File: src/rtl/mem_port_arbiter_pkg.sv
// mem_port_arbiter_pkg: owner tags, default parameters and the wait-counter width helper
package mem_port_arbiter_pkg;
  typedef enum logic [1:0] {
    OWN_NONE = 2'd0,
    OWN_IFU  = 2'd1,
    OWN_DAT  = 2'd2,
    OWN_VID  = 2'd3
  } own_t;
  localparam int ADDR_W_DEF       = 16;
  localparam int DATA_W_DEF       = 32;
  localparam int RD_LAT_DEF       = 2;
  localparam int VID_MAX_WAIT_DEF = 3;
  // A zero max wait still needs a one-bit counter so the compare stays legal.
  function automatic int wait_w(input int max_wait);
    return max_wait > 0 ? $clog2(max_wait + 1) : 1;
  endfunction
endpackage

File: src/rtl/mem_port_arbiter_if.sv
// mem_port_arbiter_if: requester handshakes plus the single memory port
interface mem_port_arbiter_if #(
  parameter int ADDR_W = 16,
  parameter int DATA_W = 32
);
  logic              ifu_req, ifu_gnt, ifu_rvalid;
  logic [ADDR_W-1:0] ifu_addr;
  logic [DATA_W-1:0] ifu_rdata;
  logic              dat_req, dat_we, dat_gnt, dat_rvalid;
  logic [ADDR_W-1:0] dat_addr;
  logic [DATA_W-1:0] dat_wdata, dat_rdata;
  logic              vid_req, vid_gnt, vid_rvalid;
  logic [ADDR_W-1:0] vid_addr;
  logic [DATA_W-1:0] vid_rdata;
  logic              mem_en, mem_we;
  logic [ADDR_W-1:0] mem_addr;
  logic [DATA_W-1:0] mem_wdata, mem_rdata;
  modport slave (
    input  ifu_req, ifu_addr, dat_req, dat_we, dat_addr, dat_wdata, vid_req, vid_addr, mem_rdata,
    output ifu_gnt, ifu_rvalid, ifu_rdata, dat_gnt, dat_rvalid, dat_rdata,
           vid_gnt, vid_rvalid, vid_rdata, mem_en, mem_we, mem_addr, mem_wdata
  );
  modport master (
    output ifu_req, ifu_addr, dat_req, dat_we, dat_addr, dat_wdata, vid_req, vid_addr, mem_rdata,
    input  ifu_gnt, ifu_rvalid, ifu_rdata, dat_gnt, dat_rvalid, dat_rdata,
           vid_gnt, vid_rvalid, vid_rdata, mem_en, mem_we, mem_addr, mem_wdata
  );
endinterface

File: src/rtl/mem_port_arbiter_rd_tag_pipe.sv
// rd_tag_pipe: owner-tag shift register matching the memory read latency
module rd_tag_pipe
  import mem_port_arbiter_pkg::*;
#(
  parameter int RD_LAT = 2
) (
  input  logic clk,
  input  logic reset,
  input  own_t in_tag,
  output own_t out_tag
);
  own_t r_pipe [RD_LAT];
  // Shift one tag per cycle; reset drops every in-flight read.
  always_ff @(posedge clk or posedge reset) begin
    if (reset) begin
      for (int k = 0; k < RD_LAT; k++) r_pipe[k] <= OWN_NONE;
    end else begin
      r_pipe[0] <= in_tag;
      for (int k = 1; k < RD_LAT; k++) r_pipe[k] <= r_pipe[k-1];
    end
  end
  assign out_tag = r_pipe[RD_LAT-1];
endmodule

File: src/rtl/mem_port_arbiter.sv
// mem_port_arbiter: single-port memory arbiter for fetch, load/store and video with bounded video wait
module mem_port_arbiter
  import mem_port_arbiter_pkg::*;
#(
  parameter int ADDR_W       = ADDR_W_DEF,
  parameter int DATA_W       = DATA_W_DEF,
  parameter int RD_LAT       = RD_LAT_DEF,
  parameter int VID_MAX_WAIT = VID_MAX_WAIT_DEF
) (
  input logic                clk,
  input logic                reset,
  mem_port_arbiter_if.slave  bus
);
  localparam int VW = wait_w(VID_MAX_WAIT);
  logic [VW-1:0] r_vid_wait;
  logic          w_vid_urgent, w_ifu_gnt, w_dat_gnt, w_vid_gnt;
  own_t          w_in_tag, w_out_tag;
  // Fixed priority dat > ifu > vid, overridden by video once it has waited its limit.
  always_comb begin
    w_vid_urgent = bus.vid_req && (r_vid_wait == VW'(VID_MAX_WAIT));
    w_dat_gnt    = !reset && bus.dat_req && !w_vid_urgent;
    w_ifu_gnt    = !reset && bus.ifu_req && !bus.dat_req && !w_vid_urgent;
    w_vid_gnt    = !reset && bus.vid_req && (w_vid_urgent || (!bus.dat_req && !bus.ifu_req));
    w_in_tag     = (w_dat_gnt && !bus.dat_we) ? OWN_DAT :
                   w_ifu_gnt ? OWN_IFU : w_vid_gnt ? OWN_VID : OWN_NONE;
  end
  // Count refused video cycles, saturating at the limit.
  always_ff @(posedge clk or posedge reset) begin
    if (reset) r_vid_wait <= '0;
    else if (!bus.vid_req || w_vid_gnt) r_vid_wait <= '0;
    else if (r_vid_wait != VW'(VID_MAX_WAIT)) r_vid_wait <= r_vid_wait + 1'b1;
  end
  rd_tag_pipe #(.RD_LAT(RD_LAT)) u_tag_pipe (
    .clk     (clk),
    .reset   (reset),
    .in_tag  (w_in_tag),
    .out_tag (w_out_tag)
  );
  assign bus.ifu_gnt    = w_ifu_gnt;
  assign bus.dat_gnt    = w_dat_gnt;
  assign bus.vid_gnt    = w_vid_gnt;
  assign bus.mem_en     = w_ifu_gnt || w_dat_gnt || w_vid_gnt;
  assign bus.mem_we     = w_dat_gnt && bus.dat_we;
  assign bus.mem_addr   = w_dat_gnt ? bus.dat_addr : w_ifu_gnt ? bus.ifu_addr :
                          w_vid_gnt ? bus.vid_addr : '0;
  assign bus.mem_wdata  = w_dat_gnt ? bus.dat_wdata : '0;
  assign bus.ifu_rvalid = !reset && w_out_tag == OWN_IFU;
  assign bus.dat_rvalid = !reset && w_out_tag == OWN_DAT;
  assign bus.vid_rvalid = !reset && w_out_tag == OWN_VID;
  assign bus.ifu_rdata  = bus.ifu_rvalid ? bus.mem_rdata : '0;
  assign bus.dat_rdata  = bus.dat_rvalid ? bus.mem_rdata : '0;
  assign bus.vid_rdata  = bus.vid_rvalid ? bus.mem_rdata : '0;
endmodule

File: src/flat_wrapper.sv
// flat-port wrapper written by rule: the top's interface ports become plain ports
module mem_port_arbiter_flat import mem_port_arbiter_pkg::*;
#(
  parameter int ADDR_W       = ADDR_W_DEF,
  parameter int DATA_W       = DATA_W_DEF,
  parameter int RD_LAT       = RD_LAT_DEF,
  parameter int VID_MAX_WAIT = VID_MAX_WAIT_DEF
)
  (clk, reset, bus_ifu_req, bus_ifu_addr, bus_dat_req, bus_dat_we, bus_dat_addr, bus_dat_wdata, bus_vid_req, bus_vid_addr, bus_mem_rdata, bus_ifu_gnt, bus_ifu_rvalid, bus_ifu_rdata, bus_dat_gnt, bus_dat_rvalid, bus_dat_rdata, bus_vid_gnt, bus_vid_rvalid, bus_vid_rdata, bus_mem_en, bus_mem_we, bus_mem_addr, bus_mem_wdata);
  mem_port_arbiter_if #(.ADDR_W(ADDR_W), .DATA_W(DATA_W)) bus_i ();
  input logic clk;
  input logic reset;
  input wire logic [$bits(bus_i.ifu_req)-1:0] bus_ifu_req;
  input wire logic [$bits(bus_i.ifu_addr)-1:0] bus_ifu_addr;
  input wire logic [$bits(bus_i.dat_req)-1:0] bus_dat_req;
  input wire logic [$bits(bus_i.dat_we)-1:0] bus_dat_we;
  input wire logic [$bits(bus_i.dat_addr)-1:0] bus_dat_addr;
  input wire logic [$bits(bus_i.dat_wdata)-1:0] bus_dat_wdata;
  input wire logic [$bits(bus_i.vid_req)-1:0] bus_vid_req;
  input wire logic [$bits(bus_i.vid_addr)-1:0] bus_vid_addr;
  input wire logic [$bits(bus_i.mem_rdata)-1:0] bus_mem_rdata;
  output wire logic [$bits(bus_i.ifu_gnt)-1:0] bus_ifu_gnt;
  output wire logic [$bits(bus_i.ifu_rvalid)-1:0] bus_ifu_rvalid;
  output wire logic [$bits(bus_i.ifu_rdata)-1:0] bus_ifu_rdata;
  output wire logic [$bits(bus_i.dat_gnt)-1:0] bus_dat_gnt;
  output wire logic [$bits(bus_i.dat_rvalid)-1:0] bus_dat_rvalid;
  output wire logic [$bits(bus_i.dat_rdata)-1:0] bus_dat_rdata;
  output wire logic [$bits(bus_i.vid_gnt)-1:0] bus_vid_gnt;
  output wire logic [$bits(bus_i.vid_rvalid)-1:0] bus_vid_rvalid;
  output wire logic [$bits(bus_i.vid_rdata)-1:0] bus_vid_rdata;
  output wire logic [$bits(bus_i.mem_en)-1:0] bus_mem_en;
  output wire logic [$bits(bus_i.mem_we)-1:0] bus_mem_we;
  output wire logic [$bits(bus_i.mem_addr)-1:0] bus_mem_addr;
  output wire logic [$bits(bus_i.mem_wdata)-1:0] bus_mem_wdata;
  assign bus_i.ifu_req = bus_ifu_req;
  assign bus_i.ifu_addr = bus_ifu_addr;
  assign bus_i.dat_req = bus_dat_req;
  assign bus_i.dat_we = bus_dat_we;
  assign bus_i.dat_addr = bus_dat_addr;
  assign bus_i.dat_wdata = bus_dat_wdata;
  assign bus_i.vid_req = bus_vid_req;
  assign bus_i.vid_addr = bus_vid_addr;
  assign bus_i.mem_rdata = bus_mem_rdata;
  assign bus_ifu_gnt = bus_i.ifu_gnt;
  assign bus_ifu_rvalid = bus_i.ifu_rvalid;
  assign bus_ifu_rdata = bus_i.ifu_rdata;
  assign bus_dat_gnt = bus_i.dat_gnt;
  assign bus_dat_rvalid = bus_i.dat_rvalid;
  assign bus_dat_rdata = bus_i.dat_rdata;
  assign bus_vid_gnt = bus_i.vid_gnt;
  assign bus_vid_rvalid = bus_i.vid_rvalid;
  assign bus_vid_rdata = bus_i.vid_rdata;
  assign bus_mem_en = bus_i.mem_en;
  assign bus_mem_we = bus_i.mem_we;
  assign bus_mem_addr = bus_i.mem_addr;
  assign bus_mem_wdata = bus_i.mem_wdata;
  mem_port_arbiter #(.ADDR_W(ADDR_W), .DATA_W(DATA_W), .RD_LAT(RD_LAT), .VID_MAX_WAIT(VID_MAX_WAIT)) u_core (.clk(clk), .reset(reset), .bus(bus_i));
endmodule
File: config.mk
export PLATFORM = ihp-sg13g2
export DESIGN_NAME = mem_port_arbiter_flat
export DESIGN_NICKNAME = d
export VERILOG_FILES = /design/src/rtl/mem_port_arbiter_pkg.sv /design/src/rtl/mem_port_arbiter_if.sv /design/src/rtl/mem_port_arbiter_rd_tag_pipe.sv /design/src/rtl/mem_port_arbiter.sv /design/src/flat_wrapper.sv
export SDC_FILE = /design/constraint.sdc
export NUM_CORES = 1
export LEC_CHECK = 0
export BUFFER_PORTS_ARGS = -buffer_cell sg13g2_buf_4
export CAP_MARGIN = 20
export CORE_MARGIN = 25
export CORE_UTILIZATION = 35
export CTS_CLUSTER_SIZE = 5
export DETAILED_ROUTE_END_ITERATION = 12
export PLACE_DENSITY = 0.86
export RECOVER_POWER = 50
export SLEW_MARGIN = 10
export SYNTH_ARGS = -nofsm -noshare
export SYNTH_HDL_FRONTEND = slang
export SYNTH_HIERARCHICAL = 1
export SYNTH_SLANG_ARGS = --single-unit
File: constraint.sdc
create_clock -name clk -period 2.3 [get_ports clk]
set_input_delay 0.23 -clock clk [delete_from_list [all_inputs] [get_ports clk]]
set_output_delay 0.23 -clock clk [all_outputs]
set_load 0.1 [all_outputs]
# Yosys cells after proc, flatten, opt, wreduce, memory -nomap -nowiden
# Index checks and enable logic that the tools add are counted.
# totals
reg_bits	6
latchBits	0
ram_bits	0
rom_bits	0
in_bits	118
out_inout_bits	152
elab_cells	46
memories	0
# op_classes
n_addsub	1
mul	0
div_mod_pow	0
n_lt_le_gt_ge	0
eq_ne	5
n_shift	0
mux	12
n_bitwise	0
reduce_logical	25
# ops
operator	n
two-way mux 32 bit	4
two-way mux 16 bit	3
logical AND 1 bit	14
two-way mux 2 bit	5
equality test 2 bit (second input constant)	3
logical NOT 1 bit	6
logical OR 1 bit	4
adder 2 x 1 -> 2 bit (second input constant)	1
equality test 2 x 1 -> 1 bit (second input constant)	1
!= test 2 bit (second input constant)	1
nonzero test 2 bit	1

# Depth between registers and ports, before layout
# Gate-level depths: netlist of the first run.
# logic_depth
ltp_word	7
ltp_mapped	6
depth_no_buf	3

# Hierarchy
# The synthesis of the first run kept the hierarchy.
# by_module_without_submodules
mod	n_inst	cells_per_inst	area_per_inst_um2	seq_area_each_um2
mem_port_arbiter	1	250	2556.5	98.0
rd_tag_pipe	1	7	217.7	196.0

# Least setup slack after synthesis of the first run
# OpenSTA, ideal clock, no wires.
# synth_path
path_kind	input-to-output
startpoint	input port reset
endpoint	output port bus_ifu_rdata[22]
t_arrival_ns	1.336
required_time_ns	2.070
slack_ns	0.734
stages	4
path_buffers	2
cell_sequence	buf_4 nor3_2 buf_1 and2_1
# synth_between
elab_chain_len	3
# synth_lines
element	line	text
start, declared	flat_wrapper.sv:12	input logic reset;
logical NOT 1 bit	mem_port_arbiter.sv:47	assign bus.ifu_rvalid = !reset && w_out_tag == OWN_IFU;
logical AND 1 bit	mem_port_arbiter.sv:47	
via bus_ifu_rvalid	flat_wrapper.sv:23	output wire logic [$bits(bus_i.ifu_rvalid)-1:0] bus_ifu_rvalid;
two-way mux 32 bit	mem_port_arbiter.sv:50	assign bus.ifu_rdata = bus.ifu_rvalid ? bus.mem_rdata : '0;
end, declared	flat_wrapper.sv:24	output wire logic [$bits(bus_i.ifu_rdata)-1:0] bus_ifu_rdata;
# The timed path passes the listed nets, and every way through them passes these cells.

# Worst setup path after layout of the first run
# layout_path
startpoint	register u_core.u_tag_pipe.r_pipe (netlist bit u_core/u_tag_pipe/out_tag[0])
endpoint	output port bus_ifu_rdata[26]
# layout_between
elab_chain_len	3
# layout_lines
element	line	text
start, declared	mem_port_arbiter_rd_tag_pipe.sv:12	own_t r_pipe [RD_LAT];
equality test 2 x 1 -> 1 bit	mem_port_arbiter.sv:47	
logical AND 1 bit	mem_port_arbiter.sv:47	
two-way mux 32 bit	mem_port_arbiter.sv:50	
# Every way passes these cells.

==> results of run 1 <==
## per-layer routing
| layer | global-route usage [%] | up-vias | routed length (um) |
|---|---|---|---|
| Metal1 | - | 1397 | - |
| Metal2 | 23.73 | 1234 | 7484 |
| Metal3 | 23.42 | 48 | 10220 |
| Metal4 | 0 | 0 | 170 |
| Metal5 | 0 | - | 0 |
## cell type report
cell class | count | area, um2
timing repair buffer | 302 | 3651
sequential | 6 | 293.9
clock buffer | 3 | 43.55
fill | 336 | 1519
inverter | 5 | 27.22
multi-input combinational | 217 | 2145
## power breakdown
part           switching [mW]  total, mW  internal [mW]
Clock                  0.0225     0.0699         0.0474
Sequential            0.00327      0.153          0.150
Combinational           0.381      0.579          0.198
## cell families (layout without fill, tap and decap cells)
| logic type | count (synthesis) | in the layout | synth area share (%) |
|---|---|---|---|
| compound gates | 38 | 38 | 18.12 |
| flops | 6 | 6 | 10.60 |
| simple gates | 179 | 179 | 60.17 |
| buf+inv | 34 | 310 | 11.12 |
## flip-flops by register name, indices dropped and copies added (netlist names)
| name | count |
|---|---|
| u_core/u_tag_pipe/out_tag | 2 |
| u_core/u_tag_pipe/r_pipe | 2 |
| u_core/r_vid_wait | 2 |
## final timing paths
check                                                       startpoint                                      to  slack [ps]  depth (start not counted)
worst max-delay path            u_core/u_tag_pipe/out_tag[0]$_DFF_PP0_                       bus_ifu_rdata[26]         580                          7
worst min-delay path             u_core/u_tag_pipe/r_pipe[3]$_DFF_PP0_  u_core/u_tag_pipe/out_tag[1]$_DFF_PP0_         200                          0
worst max register to register        u_core/r_vid_wait[1]$_DFFE_PP0P_   u_core/u_tag_pipe/r_pipe[2]$_DFF_PP0_        1280                          4
worst min register to register   u_core/u_tag_pipe/r_pipe[3]$_DFF_PP0_  u_core/u_tag_pipe/out_tag[1]$_DFF_PP0_         200                          0
max in group asynchronous                                        reset   u_core/u_tag_pipe/r_pipe[3]$_DFF_PP0_        1850                          2
min in group asynchronous                                        reset        u_core/r_vid_wait[0]$_DFFE_PP0P_         410                          2
## per-stage QoR
stage | setup slack [ps] | cell area [um2] | power, mW | hold WS (ps) | instances
finish | 579.1 | 6160 | 0.8026 | 196.2 | 533
global route | 472.1 | 6160 | 0.8316 | 203.1 | 533
CTS | 701.1 | 6682 | 0.8253 | 199.8 | 533
detailed placement | 740.1 | 6639 | 0.7537 | 186.0 | 530
global placement | 821.3 | 6639 | 0.7458 | 190.0 | 530
floorplan | 733.8 | 2774 | 0.5187 | 183.6 | 257
## placed cells by master, fill, tap and decap left out
master	n
nor3_1	4
nor2_1	3
a21o_1	18
dfrbpq_1	6
a221oi_1	16
nor2b_1	1
nand3_1	1
buf_4	204
or2_1	1
and2_1	133
inv_1	5
o21ai_1	2
nand2_1	18
nand3b_1	16
buf_1	101
a21oi_1	2
nand2b_1	1
and3_1	1
==> results.yml, run 1 <==
min_path:
  hp-class: "flip-flop to flip-flop"
final_layout:
  drive_gt1_share_pct: 38.27
  antenna_cells: 0
  syn2layout_area_growth_pct: 122.0
  final_nets: 653
  fin_util_pct: 80.22
critical_path:
  critPathRequiredTime_ps: 2070
  crit_fanout: 8
  critical_path.most_common_cell: "buf_1"
  cp.arrival_ps: 1490
  critPathCaptureType: "output pin"
  cp_cell_sequence: "inv_1 > nor3_1 > buf_1 > buf_1 > buf_1 > and2_1 > buf_4"
  critPathKind: "flip-flop to output pin"
  start_kind: "flip-flop"
  crit_family: "buffers and inverters"
  path_buf_inv: 5
  slowest_delay_ps: 280
  slowest_stage: "nor3_1"
sta:
  post-route-period-util_pct: 74.82
  final.setup.tns_ps: 0
  fmax_ghz: 0.5811
  hold_violations: 0
  rsz0062_at_grt: "no"
  fin_worst_skew_ps: 0.8560
  drv_slew: 0
  min_period_ps: 1721
  relSlewSlack_pct: 81.06
  drv_fanout: 0
  setup_viol: 0
  worst_pin_slew_ps: 474.9
cts:
  clk_latency_ps: 160
  cts.htree.levels: 1
  clkTransAtPathRegs_ps: 30
  clock_path_buffers: 2
  cts_buffers: 3
  cts_tree: "done"
  cts_root_buffer: "buf_4"
  cts_hold_buf: 0
  post_cts.repair.setup_buffers: 0
  cts_resized: 0
  cts.sinks: 6
yosys:
  syn_area_per_cell_um2: 10.79
  yosysTopAreaCellShare_pct: 43.49
  ys.flop_type: "dfrbpq_1"
  ys_seq_elements: 6
  ys_warn_count: 5
  synth_area_um2: 2774
  yosysSeqAreaShare_pct: 10.60
  yosys.area.top_type: "and2_1"
  synth_commonest_cells: "and2_1 (133), a21o_1 (18), buf_1 (18), nand2_1 (18)"
  synth.area.top_cells: "and2_1 (43%), dfrbpq_1 (11%), a221oi_1 (8.4%), a21o_1 (8.2%), nand3b_1 (7.3%)"
  syn_inst: 257
  synth_cell_types: 23
  yosysMostFrequentCell: "and2_1"
  synth_fp_nets: 375
grt:
  grt_usage_pct: 11.82
  grt_max_degree: 9
  antenna_found_initial: 0
  grt_pass1_wl_mm: 24.00
  grt_pass1_vias: 2740
  grt_overflow: 0
route:
  drt_iter0_drc: 155
  ant_nets: 0
  route.detailed.drc: 0
  vias_per_cell: 5.026
  first_pass_iters: 4
  wirelength_mm: 17.87
  wl_per_cell_um: 33.53
  vias: 2679
job:
  drv_cap: 0
floorplan:
  die_h_um: 139.0
  tap_cells: 0
  rows: 23
  core_um2: 7679
  start_util_pct: 36.13
  die_w_um: 139.0
  num_io_pins: 270
  dieArea_um2: 19330
pwr:
  p_leak_nw: 167.9
  p_per_area_nw_per_um2: 130.3
  max-vdd-ir-drop_mv: 1.540
placed_design:
  numPortBuffers: 269
  place_congestion: 0.6722
  hpwl_mm: 16.63
status:
  status: "complete, no violations"
Power figures use the tool's default switching activity.
==> inputs of run 2 (changes only) <==
--- a/config.mk
+++ b/config.mk
@@ -8,10 +8,10 @@
 export BUFFER_PORTS_ARGS = -buffer_cell sg13g2_buf_4
 export CAP_MARGIN = 20
 export CORE_MARGIN = 25
-export CORE_UTILIZATION = 35
+export CORE_UTILIZATION = 30
 export CTS_CLUSTER_SIZE = 5
 export DETAILED_ROUTE_END_ITERATION = 12
-export PLACE_DENSITY = 0.86
+export PLACE_DENSITY = 0.78
 export RECOVER_POWER = 50
 export SLEW_MARGIN = 10
 export SYNTH_ARGS = -nofsm -noshare
==> constraint.sdc (replaced) <==
create_clock -name clk -period 1.5 [get_ports clk]
set_input_delay 0.15 -clock clk [delete_from_list [all_inputs] [get_ports clk]]
set_output_delay 0.15 -clock clk [all_outputs]
set_load 0.1 [all_outputs]
==> run 2 against run 1 <==
Compared with the run above:
- power increased by 55%
- non-clock buffer count rose by 4
- combinational power is 55% higher
- critical path type is now input port to output pin
- largest cell class unchanged
- highest routed layer unchanged
==> results.yml, run 2 (synthesis gave the netlist of run 1 again) <==
status:
  status: "complete, no violations"
cts:
  cts_resized: 0
  cts_hold_buf: 0
  clkTransAtPathRegs_ps: 30
  cts_buffers: 3
  clock_path_buffers: 2
  cts.sinks: 6
  clk_latency_ps: 160
  cts_tree: "done"
  cts.htree.levels: 1
  cts_root_buffer: "buf_4"
  post_cts.repair.setup_buffers: 0
sta:
  setup_viol: 0
  min_period_ps: 1361
  fin_worst_skew_ps: 0.04720
  final.setup.tns_ps: 0
  whs_ps: 192.4
  fmax_ghz: 0.7345
  worst_pin_slew_ps: 452.5
  drv_fanout: 0
  hold_violations: 0
  relSlewSlack_pct: 81.95
  setup_ws_ps: 138.5
  drv_slew: 0
  post-route-period-util_pct: 90.76
  rsz0062_at_grt: "no"
floorplan:
  rows: 25
  num_io_pins: 270
  dieArea_um2: 21360
  die_w_um: 146.2
  die_h_um: 146.2
  start_util_pct: 30.73
  tap_cells: 0
  core_um2: 9027
critical_path:
  crit_start: "reset"
  worstReg2RegStart: "u_core/r_vid_wait[1]$_DFFE_PP0P_"
  critPathKind: "input port to output pin"
  cp.arrival_ps: 1210
  critPathRequiredTime_ps: 1350
  crit_fanout: 8
  critPathCaptureType: "output pin"
  start_kind: "input port"
min_path:
  hold_start: "u_core/u_tag_pipe/r_pipe[2]$_DFF_PP0_"
  hp-class: "flip-flop to flip-flop"
route:
  wl_per_cell_um: 33.74
  route.detailed.drc: 0
  drt_iter0_drc: 131
  wirelength_mm: 18.12
  vias: 2626
  ant_nets: 0
  first_pass_iters: 4
  vias_per_cell: 4.890
placed_design:
  place_congestion: 0.7131
  numPortBuffers: 269
  hpwl_mm: 16.94
  place_ws_ps: 236.4
grt:
  grt_usage_pct: 11.14
  grt_pass1_wl_mm: 24.98
  grt_max_degree: 9
  grt_pass1_vias: 2855
  antenna_found_initial: 0
  grt_overflow: 0
pwr:
  p_per_area_nw_per_um2: 193.0
  p_leak_nw: 222.1
  max-vdd-ir-drop_mv: 3.297
job:
  drv_cap: 0
final_layout:
  drive_gt1_share_pct: 51.21
  syn2layout_area_growth_pct: 131.7
  final_nets: 657
  mostFrequentLayoutCells: "buf_4 (207), and2_1 (133), buf_2 (59)"
  antenna_cells: 0
  layout_commonest_cell: "buf_4"
-- run 2: cell types whose count changed in the layout (fill, tap and decap cells not counted) --
cell     before  now
buf_2         0   59
a21oi_1       2    1
nor3_1        4    1
buf_1       101   38
buf_4       204  207
buf_8         0    5
a21oi_2       0    1
nor3_2        0    3
-- run 2: per-stage QoR --
stage | power [mW] | util (%) | area [um2] | cells
after floorplan | 0.7953 | - | 2774 | 257
after detailed placement | 1.166 | 74.93 | 6764 | 534
after global placement | 1.156 | 74.93 | 6764 | 534
after CTS | 1.277 | 75.42 | 6808 | 537
final | 1.240 | 71.20 | 6427 | 537
after global routing | 1.289 | 71.20 | 6427 | 537
-- run 2: final cells by class --
type / instances / area (um2)
inverters: 5 / 27.22
clock buffers: 3 / 43.55
flip-flops and latches: 6 / 293.9
multi-input cells: 217 / 2172
fillers: 521 / 2600
repair buffers: 306 / 3890
-- run 2: path summary, 6_finish.rpt --
path	to	slack, ps	cells after the start
setup / recovery	bus_mem_wdata[14]	140	7
hold / removal	u_core/u_tag_pipe/out_tag[0]$_DFF_PP0_	190	0
setup reg to reg	u_core/u_tag_pipe/r_pipe[3]$_DFF_PP0_	590	4
hold reg to reg	u_core/u_tag_pipe/out_tag[0]$_DFF_PP0_	190	0
max in group asynchronous	u_core/u_tag_pipe/out_tag[0]$_DFF_PP0_	960	3
min in group asynchronous	u_core/r_vid_wait[0]$_DFFE_PP0P_	460	3
-- run 2: report_power, final --
part / total (mW) / internal (mW) / switching (mW)
clock network: 0.109 / 0.0727 / 0.0360
logic: 0.896 / 0.310 / 0.585
registers: 0.236 / 0.230 / 0.00535
-- run 2: critical path, cell delays in order --
cell    delay [ps]
buf_1          110
buf_1          130
inv_1          100
and3_1         200
buf_1          180
and2_1         120
buf_2          210
-- run 2: metal layers --
metal / routed length [um] / global-route usage [%] / vias to the layer above
Metal2: 8080 / 23.09 / 1195
Metal3: 9981 / 21.48 / 22
Metal1: - / - / 1409
Metal4: 55 / 0 / 0
Metal5: 0 / 0 / -
